--- src/rtl/tdpr_pkg.sv ---
// Shared constants and width helpers for the true dual-port RAM FIFO controller,
// the RAM itself and its testbench.
package tdpr_pkg;

    localparam int unsigned DEF_ADDR_SIZE = 8;
    localparam int unsigned DEF_DATA_SIZE = 8;
    // Level counts RAM words plus one in-flight read plus the 2-entry skid.
    localparam int unsigned LEVEL_EXTRA_BITS = 2;

    function automatic int unsigned ptr_width(input int unsigned addr_size);
        return addr_size + 1;
    endfunction

    function automatic int unsigned level_width(input int unsigned addr_size);
        return addr_size + LEVEL_EXTRA_BITS;
    endfunction

endpackage

--- src/rtl/tdpr_out_skid.sv ---
// Two-entry output FIFO that captures the RAM's registered read data; the head
// entry drives the consumer directly.
module tdpr_out_skid
    import tdpr_pkg::*;
#(
    parameter int unsigned DATA_SIZE = DEF_DATA_SIZE
) (
    input  logic                 i_clk,
    input  logic                 i_rst,
    input  logic                 i_push,
    input  logic [DATA_SIZE-1:0] i_din,
    input  logic                 i_pop,
    output logic [DATA_SIZE-1:0] o_dout,
    output logic [1:0]           o_cnt,
    output logic                 o_valid
);

    logic [DATA_SIZE-1:0] r_head;
    logic [DATA_SIZE-1:0] r_tail;
    logic [1:0]           r_cnt;

    always_ff @(posedge i_clk) begin
        if (i_rst) begin
            r_head <= '0;
            r_tail <= '0;
            r_cnt  <= 2'd0;
        end else begin
            case ({i_push, i_pop})
                2'b10: begin
                    if (r_cnt == 2'd0) begin
                        r_head <= i_din;
                    end else begin
                        r_tail <= i_din;
                    end
                    r_cnt <= r_cnt + 2'd1;
                end
                2'b01: begin
                    r_head <= r_tail;
                    r_cnt  <= r_cnt - 2'd1;
                end
                2'b11: begin
                    // Occupancy is unchanged; the new word lands behind the survivor.
                    if (r_cnt == 2'd1) begin
                        r_head <= i_din;
                    end else begin
                        r_head <= r_tail;
                        r_tail <= i_din;
                    end
                end
                default: begin
                end
            endcase
        end
    end

    assign o_dout  = r_head;
    assign o_cnt   = r_cnt;
    assign o_valid = (r_cnt != 2'd0);

endmodule

--- src/rtl/tdpr_fifo_ctrl.sv ---
// First-word-fall-through FIFO controller driving an external true dual-port RAM:
// port A writes from the producer, port B reads into a 2-entry output skid buffer.
module tdpr_fifo_ctrl
    import tdpr_pkg::*;
#(
    parameter int unsigned ADDR_SIZE = DEF_ADDR_SIZE,
    parameter int unsigned DATA_SIZE = DEF_DATA_SIZE
) (
    input  logic                              i_clk,
    input  logic                              i_rst,
    input  logic                              i_s_valid,
    output logic                              o_s_ready,
    input  logic [DATA_SIZE-1:0]              i_s_data,
    output logic                              o_m_valid,
    input  logic                              i_m_ready,
    output logic [DATA_SIZE-1:0]              o_m_data,
    output logic                              o_ram_en_a,
    output logic                              o_ram_we_a,
    output logic [ADDR_SIZE-1:0]              o_ram_addr_a,
    output logic [DATA_SIZE-1:0]              o_ram_din_a,
    output logic                              o_ram_en_b,
    output logic                              o_ram_we_b,
    output logic [ADDR_SIZE-1:0]              o_ram_addr_b,
    input  logic [DATA_SIZE-1:0]              i_ram_dout_b,
    output logic                              o_full,
    output logic [level_width(ADDR_SIZE)-1:0] o_level
);

    localparam int unsigned PW       = ptr_width(ADDR_SIZE);
    localparam int unsigned LW       = level_width(ADDR_SIZE);
    localparam int unsigned RAM_SIZE = 1 << ADDR_SIZE;

    logic [PW-1:0] r_wr_ptr;
    logic [PW-1:0] r_rd_ptr;
    logic          r_inflight;
    logic [PW-1:0] w_ram_cnt;
    logic          w_full;
    logic          w_push;
    logic          w_pop;
    logic          w_issue;
    logic          w_m_valid;
    logic [1:0]    w_skid_cnt;
    logic [2:0]    w_skid_occ;

    assign w_ram_cnt = r_wr_ptr - r_rd_ptr;
    assign w_full    = (w_ram_cnt == PW'(RAM_SIZE));
    assign o_s_ready = !i_rst && !w_full;
    assign w_push    = i_s_valid && o_s_ready;
    assign w_pop     = w_m_valid && i_m_ready;

    // Skid slots still claimed after this cycle's pop; an issue needs one free.
    assign w_skid_occ = {1'b0, w_skid_cnt} + {2'b00, r_inflight} - {2'b00, w_pop};
    assign w_issue    = !i_rst && (w_ram_cnt != '0) && (w_skid_occ < 3'd2);

    always_comb begin
        o_ram_en_a   = w_push;
        o_ram_we_a   = w_push;
        o_ram_addr_a = r_wr_ptr[ADDR_SIZE-1:0];
        o_ram_din_a  = i_s_data;
        o_ram_en_b   = w_issue;
        o_ram_we_b   = 1'b0;
        o_ram_addr_b = r_rd_ptr[ADDR_SIZE-1:0];
    end

    always_ff @(posedge i_clk) begin
        if (i_rst) begin
            r_wr_ptr   <= '0;
            r_rd_ptr   <= '0;
            r_inflight <= 1'b0;
        end else begin
            r_wr_ptr   <= r_wr_ptr + PW'(w_push);
            r_rd_ptr   <= r_rd_ptr + PW'(w_issue);
            r_inflight <= w_issue;
        end
    end

    // Capture is gated by r_inflight so the RAM's undriven read bus is never sampled.
    tdpr_out_skid #(
        .DATA_SIZE (DATA_SIZE)
    ) u_skid (
        .i_clk   (i_clk),
        .i_rst   (i_rst),
        .i_push  (r_inflight),
        .i_din   (i_ram_dout_b),
        .i_pop   (w_pop),
        .o_dout  (o_m_data),
        .o_cnt   (w_skid_cnt),
        .o_valid (w_m_valid)
    );

    assign o_m_valid = w_m_valid;
    assign o_full    = w_full;
    assign o_level   = LW'(w_ram_cnt) + LW'(r_inflight) + LW'(w_skid_cnt);

endmodule

--- config.mk ---
export PLATFORM = ihp-sg13g2
export DESIGN_NAME = tdpr_fifo_ctrl
export DESIGN_NICKNAME = d
export VERILOG_FILES = /design/src/rtl/tdpr_pkg.sv /design/src/rtl/tdpr_out_skid.sv /design/src/rtl/tdpr_fifo_ctrl.sv
export SDC_FILE = /design/constraint.sdc
export NUM_CORES = 1
export LEC_CHECK = 0
export BUFFER_PORTS_ARGS = -buffer_cell sg13g2_buf_2
export CAP_MARGIN = 20
export CORE_AREA = 18 18 114 117
export CTS_CLUSTER_SIZE = 5
export DETAILED_ROUTE_END_ITERATION = 10
export DIE_AREA = 0 0 132 135
export PLACE_DENSITY_LB_ADDON = 0.25
export SLEW_MARGIN = 20
export SYNTH_ARGS = -nofsm -noshare
export SYNTH_HDL_FRONTEND = slang
export SYNTH_HIERARCHICAL = 1
export SYNTH_SLANG_ARGS = --single-unit
--- constraint.sdc ---
create_clock -name i_clk -period 6.05 [get_ports i_clk]
set_clock_uncertainty 0.1 [all_clocks]
set_input_delay 0.3025 -clock i_clk [delete_from_list [all_inputs] [get_ports i_clk]]
set_output_delay 0.3025 -clock i_clk [all_outputs]
set_load 0.05 [all_outputs]
==> results.json, run 1 <==
{
  "die_y_um": 135,
  "status": "finished, final reports clean",
  "cts_tree": "built",
  "path_clk_slew_ns": 0.04,
  "final_cell_mix": "buf_2 (51), nor2_1 (39), dfrbpq_1 (37), tiehi (37)",
  "gr-total-overflow": 0,
  "regToRegEndpoint": "r_wr_ptr[3]",
  "ctsHoldBuffers": 0,
  "place_hpwl_um": 8550,
  "numCtsBuffers": 9,
  "power.density_mw_per_mm2": 190,
  "hold_viol": 0,
  "tns_ns": 0,
  "die_area_mm2": 0.0178,
  "slew_headroom": 0.774,
  "dpl_cell_area_mm2": 0.00607,
  "cp-startpoint": "r_wr_ptr[2]",
  "dr_total_vias": 2981,
  "core_mm2": 0.00903,
  "track_usage": 0.0835,
  "r2r_setup_slack_ns": 3.48,
  "grt_pass1_vias": 2820,
  "syn-instance-count": 409,
  "holdCritPathClass": "register to register",
  "synth_seq_cells": 37,
  "yosysUniqueCellTypes": 37,
  "end_kind": "output port",
  "final_area_mm2": 0.00622,
  "wl_per_cell_um": 21.8,
  "grt_pass1_wl_um": 17100,
  "cts_setup_buffers": 0,
  "clock.fmax_ghz": 0.362,
  "slew_viol_final": 0,
  "start_util": 0.619,
  "antenna_found_initial": 0,
  "worst_slack_ns": 3.29,
  "yosysWarnings": 4,
  "fin_crit_ns": 2.76,
  "grt_start_max_net_pins": 9,
  "maxCapViolCount": 0,
  "final_nets": 504,
  "vias_per_cell": 6.15,
  "io_pins": 69,
  "drcViolationCount": 0,
  "n_tap_cell": 0,
  "cp_max_fo": 8,
  "io_buffers": 51,
  "worstPathRequired_ns": 5.65,
  "ff2ff_path_depth": 12,
  "max-vdd-ir-drop_uv": 2750,
  "die_w_um": 132,
  "n_antenna_cell": 0,
  "area_growth_pct": 11.4,
  "crit_type": "register to output port",
  "dr.pass1.iters": 4,
  "cp.arrival_ns": 2.36,
  "critPathLaunchType": "register",
  "dp_slack_ns": 3.51,
  "drt_wl_total_um": 10600,
  "layout-drive-gt1-share": 0.148,
  "cts-root-buf": "buf_4",
  "finalSetupViolCount": 0,
  "avgSynthCellArea_um2": 13.7,
  "drtIter0Drc": 256,
  "reg2reg_from": "r_wr_ptr[2]",
  "rows": 25,
  "syn_area_mm2": 0.00558,
  "worstMarginPinSlew_ns": 0.567,
  "seq_area_frac_synth": 0.325,
  "htreeDepth": 3,
  "detail-route-antenna-nets": 0,
  "rsz0062_at_grt": "false",
  "drv_fanout": 0,
  "insertion_delay_ns": 0.22,
  "cts_max_path_buffers": 2,
  "period_share": 0.456,
  "endpoint": "o_ram_en_b",
  "p_leak_nw": 202,
  "mostFrequentLayoutCell": "buf_2",
  "gp_congestion": 0.483,
  "cts-resized-gates": 0,
  "finalPower_mw": 1.18,
  "cts_num_sinks": 37
}
[Yosys cell counts]
master / n / area, um2
nor2b_1: 21 / 191
o21ai_1: 29 / 263
nor2_1: 39 / 283
or2_1: 6 / 54.4
nor2_2: 1 / 10.9
nand2_2: 1 / 10.9
mux2_1: 19 / 345
nand2_1: 21 / 152
tiehi: 2 / 14.5
a21oi_2: 7 / 102
xnor2_1: 20 / 290
a21oi_1: 19 / 172
or4_1: 3 / 43.5
buf_4: 3 / 43.5
buf_1: 39 / 283
a21o_2: 1 / 14.5
tielo: 1 / 7.26
buf_8: 2 / 47.2
dfrbpq_1: 37 / 1810
and4_1: 3 / 43.5
a221oi_1: 14 / 203
a22oi_1: 2 / 21.7
nor3_1: 21 / 191
a21o_1: 7 / 88.9
buf_2: 7 / 63.5
nor2b_2: 1 / 12.7
nand4_1: 5 / 54.4
or3_1: 13 / 165
and3_1: 2 / 25.4
nand3_1: 14 / 127
nand2b_2: 1 / 14.5
inv_1: 15 / 81.6
and2_1: 9 / 81.6
xor2_1: 6 / 87.1
nand2b_1: 10 / 90.7
nand3b_1: 3 / 38.1
nor4_1: 5 / 54.4
[worst min path at each step]
stage                                 from               end  slack [ns]  cells after the start
after floorplan           u_skid/r_tail[6]  u_skid/o_dout[6]        0.19                      2
after global placement    u_skid/o_dout[7]  u_skid/o_dout[7]        0.20                      2
after detailed placement  u_skid/o_dout[7]  u_skid/o_dout[7]        0.20                      2
after CTS                 u_skid/o_dout[2]  u_skid/o_dout[2]        0.21                      2
after global routing       i_ram_dout_b[0]  u_skid/o_dout[0]        0.23                      3
final                     u_skid/o_dout[2]  u_skid/o_dout[2]        0.21                      2
[layout make-up]
cell class	instances	area, um2
Sequential cell	37	1810
Clock inverter	3	16.3
Multi-Input combinational cell	303	3230
Inverter	15	81.6
Timing Repair Buffer	80	673
Clock buffer	9	131
Tie cell	38	276
Fill cell	465	2810
[flip-flops by register name (all words and copies together) (netlist names)]
name,count
r_wr_ptr,9
u_skid/o_cnt,2
r_rd_ptr,9
u_skid/o_dout,8
r_inflight,1
u_skid/r_tail,8
[per-layer routing]
layer | wire, um | up-vias | GRT usage | share of wire
Metal1 | - | 1529 | - | -
Metal2 | 5870 | 1347 | 0.239 | 0.56
Metal3 | 4160 | 105 | 0.113 | 0.39
Metal4 | 547 | 0 | 0.000546 | 0.052
Metal5 | 0 | - | 0 | 0
[power breakdown]
part / internal, mW / switching (mW)
sequential: 0.408 / 0.0232
combinational: 0.228 / 0.409
clock: 0.0560 / 0.0569
[cells by family after synthesis]
| family | synth area share |
|---|---|
| and+or+nand+nor | 0.294 |
| AOI/OAI and AO/OA | 0.155 |
| buffers and inverters | 0.0929 |
| DFF | 0.325 |
| xor gates and xnor gates | 0.0676 |
| muxes | 0.0617 |
| other | 0.00390 |
[per-stage QoR]
stage                     utilization  hold slack, ns  std cells
after global placement          0.673           0.195        473
final                           0.689           0.211        485
after floorplan                     -           0.187        444
after detailed placement        0.673           0.198        473
after global routing            0.689           0.230        485
after CTS                       0.689           0.210        485
[worst max-delay path, cell delays in order, from the launching register on]
cell	delay, ns
dfrbpq_1	0.20
buf_1	0.14
nor2b_1	0.11
nor3_1	0.21
nor2_1	0.08
a221oi_1	0.42
mux2_1	0.26
o21ai_1	0.21
a21oi_2	0.08
buf_1	0.17
nor2_2	0.10
buf_2	0.16
(Power assumes the default switching activity.)
==> run 2, diff against run 1 <==
- CORE_AREA: 18 18 114 117 -> 18 18 118 121
- DIE_AREA: 0 0 132 135 -> 0 0 136 139
- clock period: 6.05 -> 2.8 ns (I/O delays scaled with it)
==> run 2 against run 1 <==
Clock power grew 120%; total power grew 110%; critical path depth grew 1; register-to-register slack lost 3.0 ns; sequential power grew 120%; utilization shrank 7.5 points; die area grew 6.1%; setup slack lost 3.0 ns.
==> results.json, run 2 (synthesized netlist as in run 1, its figures left out) <==
{
  "worstPathRequired_ns": 2.56,
  "drt_wl_total_um": 10300,
  "p_sw_frac": 0.410,
  "gr-total-overflow": 0,
  "grt_pass1_vias": 2836,
  "crit_family": "compound AO/OA/AOI/OAI gates",
  "p_clk_frac": 0.096,
  "n_antenna_cell": 0,
  "dpl_cell_area_mm2": 0.00608,
  "cp.arrival_ns": 2.31,
  "io_buffers": 51,
  "area_growth_pct": 11.6,
  "detail-route-antenna-nets": 0,
  "mostFrequentLayoutCell": "buf_2",
  "path_cells": "buf_1, nor2b_2, o21ai_1, a21o_1, a221oi_1, mux2_1, o21ai_1, a21oi_2, buf_1, buf_1, nor2_1, buf_2",
  "finalSetupViolCount": 0,
  "vias_per_cell": 5.90,
  "dr_total_vias": 2869,
  "power.density_mw_per_mm2": 407,
  "cp_slowest_cell": "a221oi_1",
  "critPathBufInv": 4,
  "pwr-share-comb": 0.538,
  "slew_viol_final": 0,
  "drv_fanout": 0,
  "cts_setup_buffers": 0,
  "r2r_setup_slack_ns": 0.47,
  "numCtsBuffers": 9,
  "gp_congestion": 0.475,
  "ff2ff_path_depth": 12,
  "grt_pass1_wl_um": 17100,
  "p_switching_mw": 1.04,
  "cp_max_fo": 8,
  "p_leak_nw": 269,
  "core_mm2": 0.0101,
  "cts_max_path_buffers": 2,
  "holdCritPathClass": "primary input to register",
  "die_area_mm2": 0.0189,
  "layout-drive-gt1-share": 0.150,
  "end_kind": "output port",
  "ctsHoldBuffers": 0,
  "p_seq_frac": 0.366,
  "cp_common_cell": "buf_1",
  "path_clk_slew_ns": 0.04,
  "rsz0062_at_grt": "false",
  "period_share": 0.911,
  "tns_ns": 0,
  "start_util": 0.551,
  "slowest_delay_ns": 0.28,
  "drcViolationCount": 0,
  "die_w_um": 136,
  "largest_registers": "r_rd_ptr: 9 flops, r_wr_ptr: 9 flops",
  "track_usage": 0.0777,
  "reg2reg_from": "r_rd_ptr[0]",
  "whs_path_depth": 3,
  "cts_tree": "built",
  "final_cell_mix": "buf_2 (52), nor2_1 (39), dfrbpq_1 (37), tiehi (37)",
  "worstMarginPinSlew_ns": 0.564,
  "io_pins": 69,
  "drtIter0Drc": 331,
  "p_int_mw": 1.50,
  "regToRegEndpoint": "r_wr_ptr[8]",
  "maxCapViolCount": 0,
  "status": "finished, final reports clean",
  "insertion_delay_ns": 0.22,
  "grt_start_max_net_pins": 9,
  "rows": 27,
  "clock.fmax_ghz": 0.392,
  "cts-resized-gates": 0,
  "hold_viol": 0,
  "n_tap_cell": 0,
  "antenna_found_initial": 0,
  "max-vdd-ir-drop_uv": 3830,
  "hold_start": "i_ram_dout_b[3]",
  "critPathLaunchType": "register",
  "wl_per_cell_um": 21.3,
  "cts-root-buf": "buf_4",
  "htreeDepth": 3,
  "dr.pass1.iters": 4,
  "cts_num_sinks": 37,
  "fin_crit_ns": 2.55,
  "final_nets": 505,
  "final_area_mm2": 0.00623,
  "die_y_um": 139,
  "place_hpwl_um": 8430,
  "whs_endpoint": "u_skid/o_dout[3]",
  "slew_headroom": 0.775,
  "crit_type": "register to output port"
}
[run 2: changes by cell type in the layout (fill, tap and decap cells not counted)]
| cell | delta |
|---|---|
| buf_2 | +1 |
[run 2: through the flow]
stage          total power [mW]   util  hold slack (ns)  cells  setup WS (ns)
2_1_floorplan              2.05      -            0.187    444          0.172
3_3_place_gp               2.29  0.600            0.180    474          0.576
3_5_place_dp               2.31  0.600            0.180    474          0.516
4_1_cts                    2.56  0.614           0.0568    486          0.262
5_1_grt                    2.70  0.614           0.0596    486        0.00715
6_report                   2.54  0.614           0.0731    486          0.248
[run 2: final cells by class]
type | instances | area, um2
Fill cell | 561 | 3910
Multi-Input combinational cell | 303 | 3230
Sequential cell | 37 | 1810
Timing Repair Buffer | 81 | 682
Tie cell | 38 | 276
Clock buffer | 9 | 131
Inverter | 15 | 81.6
Clock inverter | 3 | 16.3
[run 2: worst min-delay path, cell delays in order]
cell,delay (ns)
buf_2,0.06
a221oi_1,0.11
nor3_1,0.05
[run 2: layer usage]
metal / part of all wire / track usage / wire length, um / vias to the layer above
Metal3: 0.41 / 0.111 / 4240 / 87
Metal2: 0.55 / 0.210 / 5640 / 1250
Metal5: 0 / 0 / 0 / -
Metal1: - / - / - / 1532
Metal4: 0.045 / 0 / 462 / 0
[run 2: worst max-delay path by stage]
stage / start / to / slack [ns] / depth (start not counted)
global route: r_wr_ptr[0] / o_level[8] / 0.007 / 11
global placement: r_rd_ptr[0] / o_level[8] / 0.58 / 12
detailed placement: r_rd_ptr[0] / o_level[9] / 0.52 / 12
finish: r_rd_ptr[0] / o_s_ready / 0.25 / 12
CTS: r_rd_ptr[0] / o_level[9] / 0.26 / 12
floorplan: r_wr_ptr[0] / o_ram_we_a / 0.17 / 11
[run 2: power groups by stage]
stage,clock [mW],combinational [mW],sequential [mW]
2_1_floorplan,0,1.02,1.03
3_3_place_gp,0,1.35,0.935
3_5_place_dp,0,1.37,0.938
4_1_cts,0.253,1.38,0.929
5_1_grt,0.275,1.48,0.938
6_report,0.243,1.36,0.928
==> run 3, diff against run 2 <==
- ABC_AREA: unset -> 1
- CORE_AREA: 18 18 118 121 -> 18 18 110 113
- DIE_AREA: 0 0 136 139 -> 0 0 128 131
- PLACE_DENSITY: unset -> 0.8
- PLACE_DENSITY_LB_ADDON: 0.25 -> unset
==> run 3 against run 2 <==
Sequential power rose by 4.0%; final area down 17%; global-route usage decreased by 0.65 points; sequential share of layout area rose by 5.8 points; combinational power decreased by 9.6%; non-clock buffer count is 20 lower; maximum frequency rose by 5.2%; critical path depth rose by 12; wire length decreased by 20%; critical path type is now register to register.
==> results.json, run 3 <==
{
  "status": "finished, final reports clean",
  "regToRegEndpoint": "r_rd_ptr[8]",
  "path_clk_slew_ns": 0.04,
  "insertion_delay_ns": 0.22,
  "n_tap_cell": 0,
  "p_sw_frac": 0.414,
  "power.density_mw_per_mm2": 470,
  "endpoint": "r_rd_ptr[8]",
  "whs_ns": 0.0222,
  "grt_pass1_wl_um": 13300,
  "synth_top_area_share": 0.403,
  "p_leak_nw": 212,
  "start_util": 0.541,
  "cts-root-buf": "buf_4",
  "numCtsBuffers": 9,
  "multi_input_area_mm2": 0.00221,
  "cts_num_sinks": 37,
  "core_mm2": 0.00832,
  "cts_tree": "built",
  "p_switching_mw": 1.01,
  "layout-drive-gt1-share": 0.217,
  "reg2reg_from": "r_wr_ptr[0]",
  "netlist_top_cells_count": "nand2_1 (52), dfrbpq_1 (37), nor2_1 (37)",
  "cts_max_path_buffers": 2,
  "r2r_setup_slack_ns": 0.38,
  "nFillCells": 485,
  "yosysTopAreaCell": "dfrbpq_1",
  "ff2ff_path_depth": 24,
  "synthFlopType": "dfrbpq_1",
  "cp-startpoint": "r_wr_ptr[0]",
  "clock.fmax_ghz": 0.412,
  "ctsHoldBuffers": 0,
  "holdCritPathClass": "primary input to register",
  "worstMarginPinSlew_ns": 0.259,
  "cp_max_fo": 5,
  "dr.pass1.iters": 4,
  "cp.arrival_ns": 2.43,
  "end_kind": "register",
  "largest_registers": "r_rd_ptr: 9 flops, r_wr_ptr: 9 flops",
  "rsz0062_at_grt": "false",
  "area_growth_pct": 15.7,
  "grt_start_max_net_pins": 9,
  "antenna_found_initial": 0,
  "synth_seq_cells": 37,
  "seq_area_mm2": 0.00181,
  "drv_fanout": 0,
  "synth.most_common_cell": "nand2_1",
  "mostFrequentLayoutCell": "nand2_1",
  "yosysUniqueCellTypes": 27,
  "place_hpwl_um": 6660,
  "track_usage": 0.0712,
  "dp_slack_ns": 0.390,
  "maxCapViolCount": 0,
  "stdcell_count": 424,
  "htreeDepth": 3,
  "gr-total-overflow": 0,
  "period_share": 0.866,
  "grt_pass1_vias": 2103,
  "cts_setup_buffers": 0,
  "gp_congestion": 0.465,
  "die_w_um": 128,
  "io_pins": 69,
  "dp.cells": 412,
  "dr_total_vias": 2110,
  "slew_viol_final": 0,
  "critPathLaunchType": "register",
  "p_seq_frac": 0.395,
  "finalPower_mw": 2.44,
  "finalSetupViolCount": 0,
  "rows": 24,
  "crit_type": "register to register",
  "avgSynthCellArea_um2": 13.0,
  "die_area_mm2": 0.0168,
  "slew_headroom": 0.897,
  "wl_per_cell_um": 19.4,
  "yosysWarnings": 4,
  "drt_wl_total_um": 8230,
  "final_nets": 443,
  "fin_crit_ns": 2.42,
  "seq_area_frac_synth": 0.403,
  "worst_slack_ns": 0.375,
  "n_antenna_cell": 0,
  "hold_viol": 0,
  "syn-instance-count": 347,
  "syn_area_mm2": 0.00450,
  "cts-resized-gates": 0,
  "max-vdd-ir-drop_uv": 3380,
  "detail-route-antenna-nets": 0,
  "io_buffers": 51,
  "p_clk_frac": 0.101,
  "final_cell_mix": "nand2_1 (52), buf_2 (51), inv_1 (39)",
  "p_int_mw": 1.43,
  "worstPathRequired_ns": 2.80,
  "drcViolationCount": 0,
  "drtIter0Drc": 123,
  "tns_ns": 0,
  "vias_per_cell": 4.98,
  "die_y_um": 131,
  "synthTopCellsByArea": "dfrbpq_1 (40%), nand2_1 (8.4%), nor2_1 (6.0%), xnor2_1 (5.2%), nand3_1 (4.6%)",
  "pwr-share-comb": 0.504
}
==> run 3: cell types whose count changed in the layout (fill, tap and decap cells not counted), sizes merged, moves of 14 or more <==
cell	delta
inv	+24
buf	-20
o21ai	-15
a21oi	-20
mux2	-19
nand2	+49
a221oi	-14
==> run 3: worst max-delay path, cell delays in order (launching register included) <==
cell and delay, ns:
dfrbpq_1 0.25, nor2_2 0.08, o21ai_1 0.13, nand2_1 0.09
nand2_2 0.05, nand2_2 0.06, nand2_2 0.04, nand2_2 0.06
nand2_2 0.05, nand2_2 0.05, nand2_2 0.04, nand2_2 0.05
nand2_2 0.04, xor2_1 0.18, nor2b_2 0.07, nand2_1 0.06
nand2_2 0.08, nor2_2 0.10, nand2_2 0.07, nor2_2 0.11
nand3_1 0.16, nor3_2 0.17, and2_1 0.14, nor2_1 0.04
nor2_1 0.06
==> run 3: area by class of cell <==
cell class	instances	area share
flip-flops and latches	37	0.348
tie cells	38	0.0530
clock buffers	9	0.0251
multi-input cells	237	0.424
clock inverters	3	0.00314
inverters	39	0.0433
repair buffers	61	0.103
==> run 3: worst min path at each step <==
stage          cells after the start              to   startpoint
6_report                           2     r_wr_ptr[3]        i_rst
5_1_grt                            2     r_wr_ptr[3]        i_rst
4_1_cts                            2     r_wr_ptr[3]        i_rst
3_5_place_dp                       0  o_ram_din_a[1]  i_s_data[1]
3_3_place_gp                       0  o_ram_din_a[1]  i_s_data[1]
2_1_floorplan                      1     r_wr_ptr[0]        i_rst
==> run 3: power by group through the flow <==
stage	Sequential, mW	Combinational (mW)	Clock [mW]
6_report	0.965	1.23	0.247
5_1_grt	0.978	1.34	0.278
4_1_cts	0.967	1.24	0.253
3_5_place_dp	0.975	1.23	0
3_3_place_gp	0.969	1.21	0
2_1_floorplan	1.05	0.870	0
==> run 3: cell families (layout without fill, tap and decap cells) <==
group,count (synthesis),in the layout,synth area share
buffers and inverters,70,112,0.101
AOI/OAI and AO/OA,20,20,0.0404
and+or+nand+nor,193,193,0.373
DFF,37,37,0.403
xor gates and xnor gates,24,24,0.0775
other,3,38,0.00484
==> run 3: per-layer routing <==
| layer | global-route usage | vias to the layer above | wire [um] |
|---|---|---|---|
| Metal5 | 0 | - | 0 |
| Metal4 | 0 | 0 | 90 |
| Metal3 | 0.103 | 21 | 3370 |
| Metal2 | 0.191 | 893 | 4780 |
| Metal1 | - | 1196 | - |
==> run 3: through the flow <==
| step | utilization | cell area, um2 |
|---|---|---|
| after floorplan | - | 4750 |
| after global placement | 0.608 | 5050 |
| after detailed placement | 0.608 | 5050 |
| after CTS | 0.625 | 5200 |
| after global routing | 0.625 | 5200 |
| final | 0.625 | 5200 |
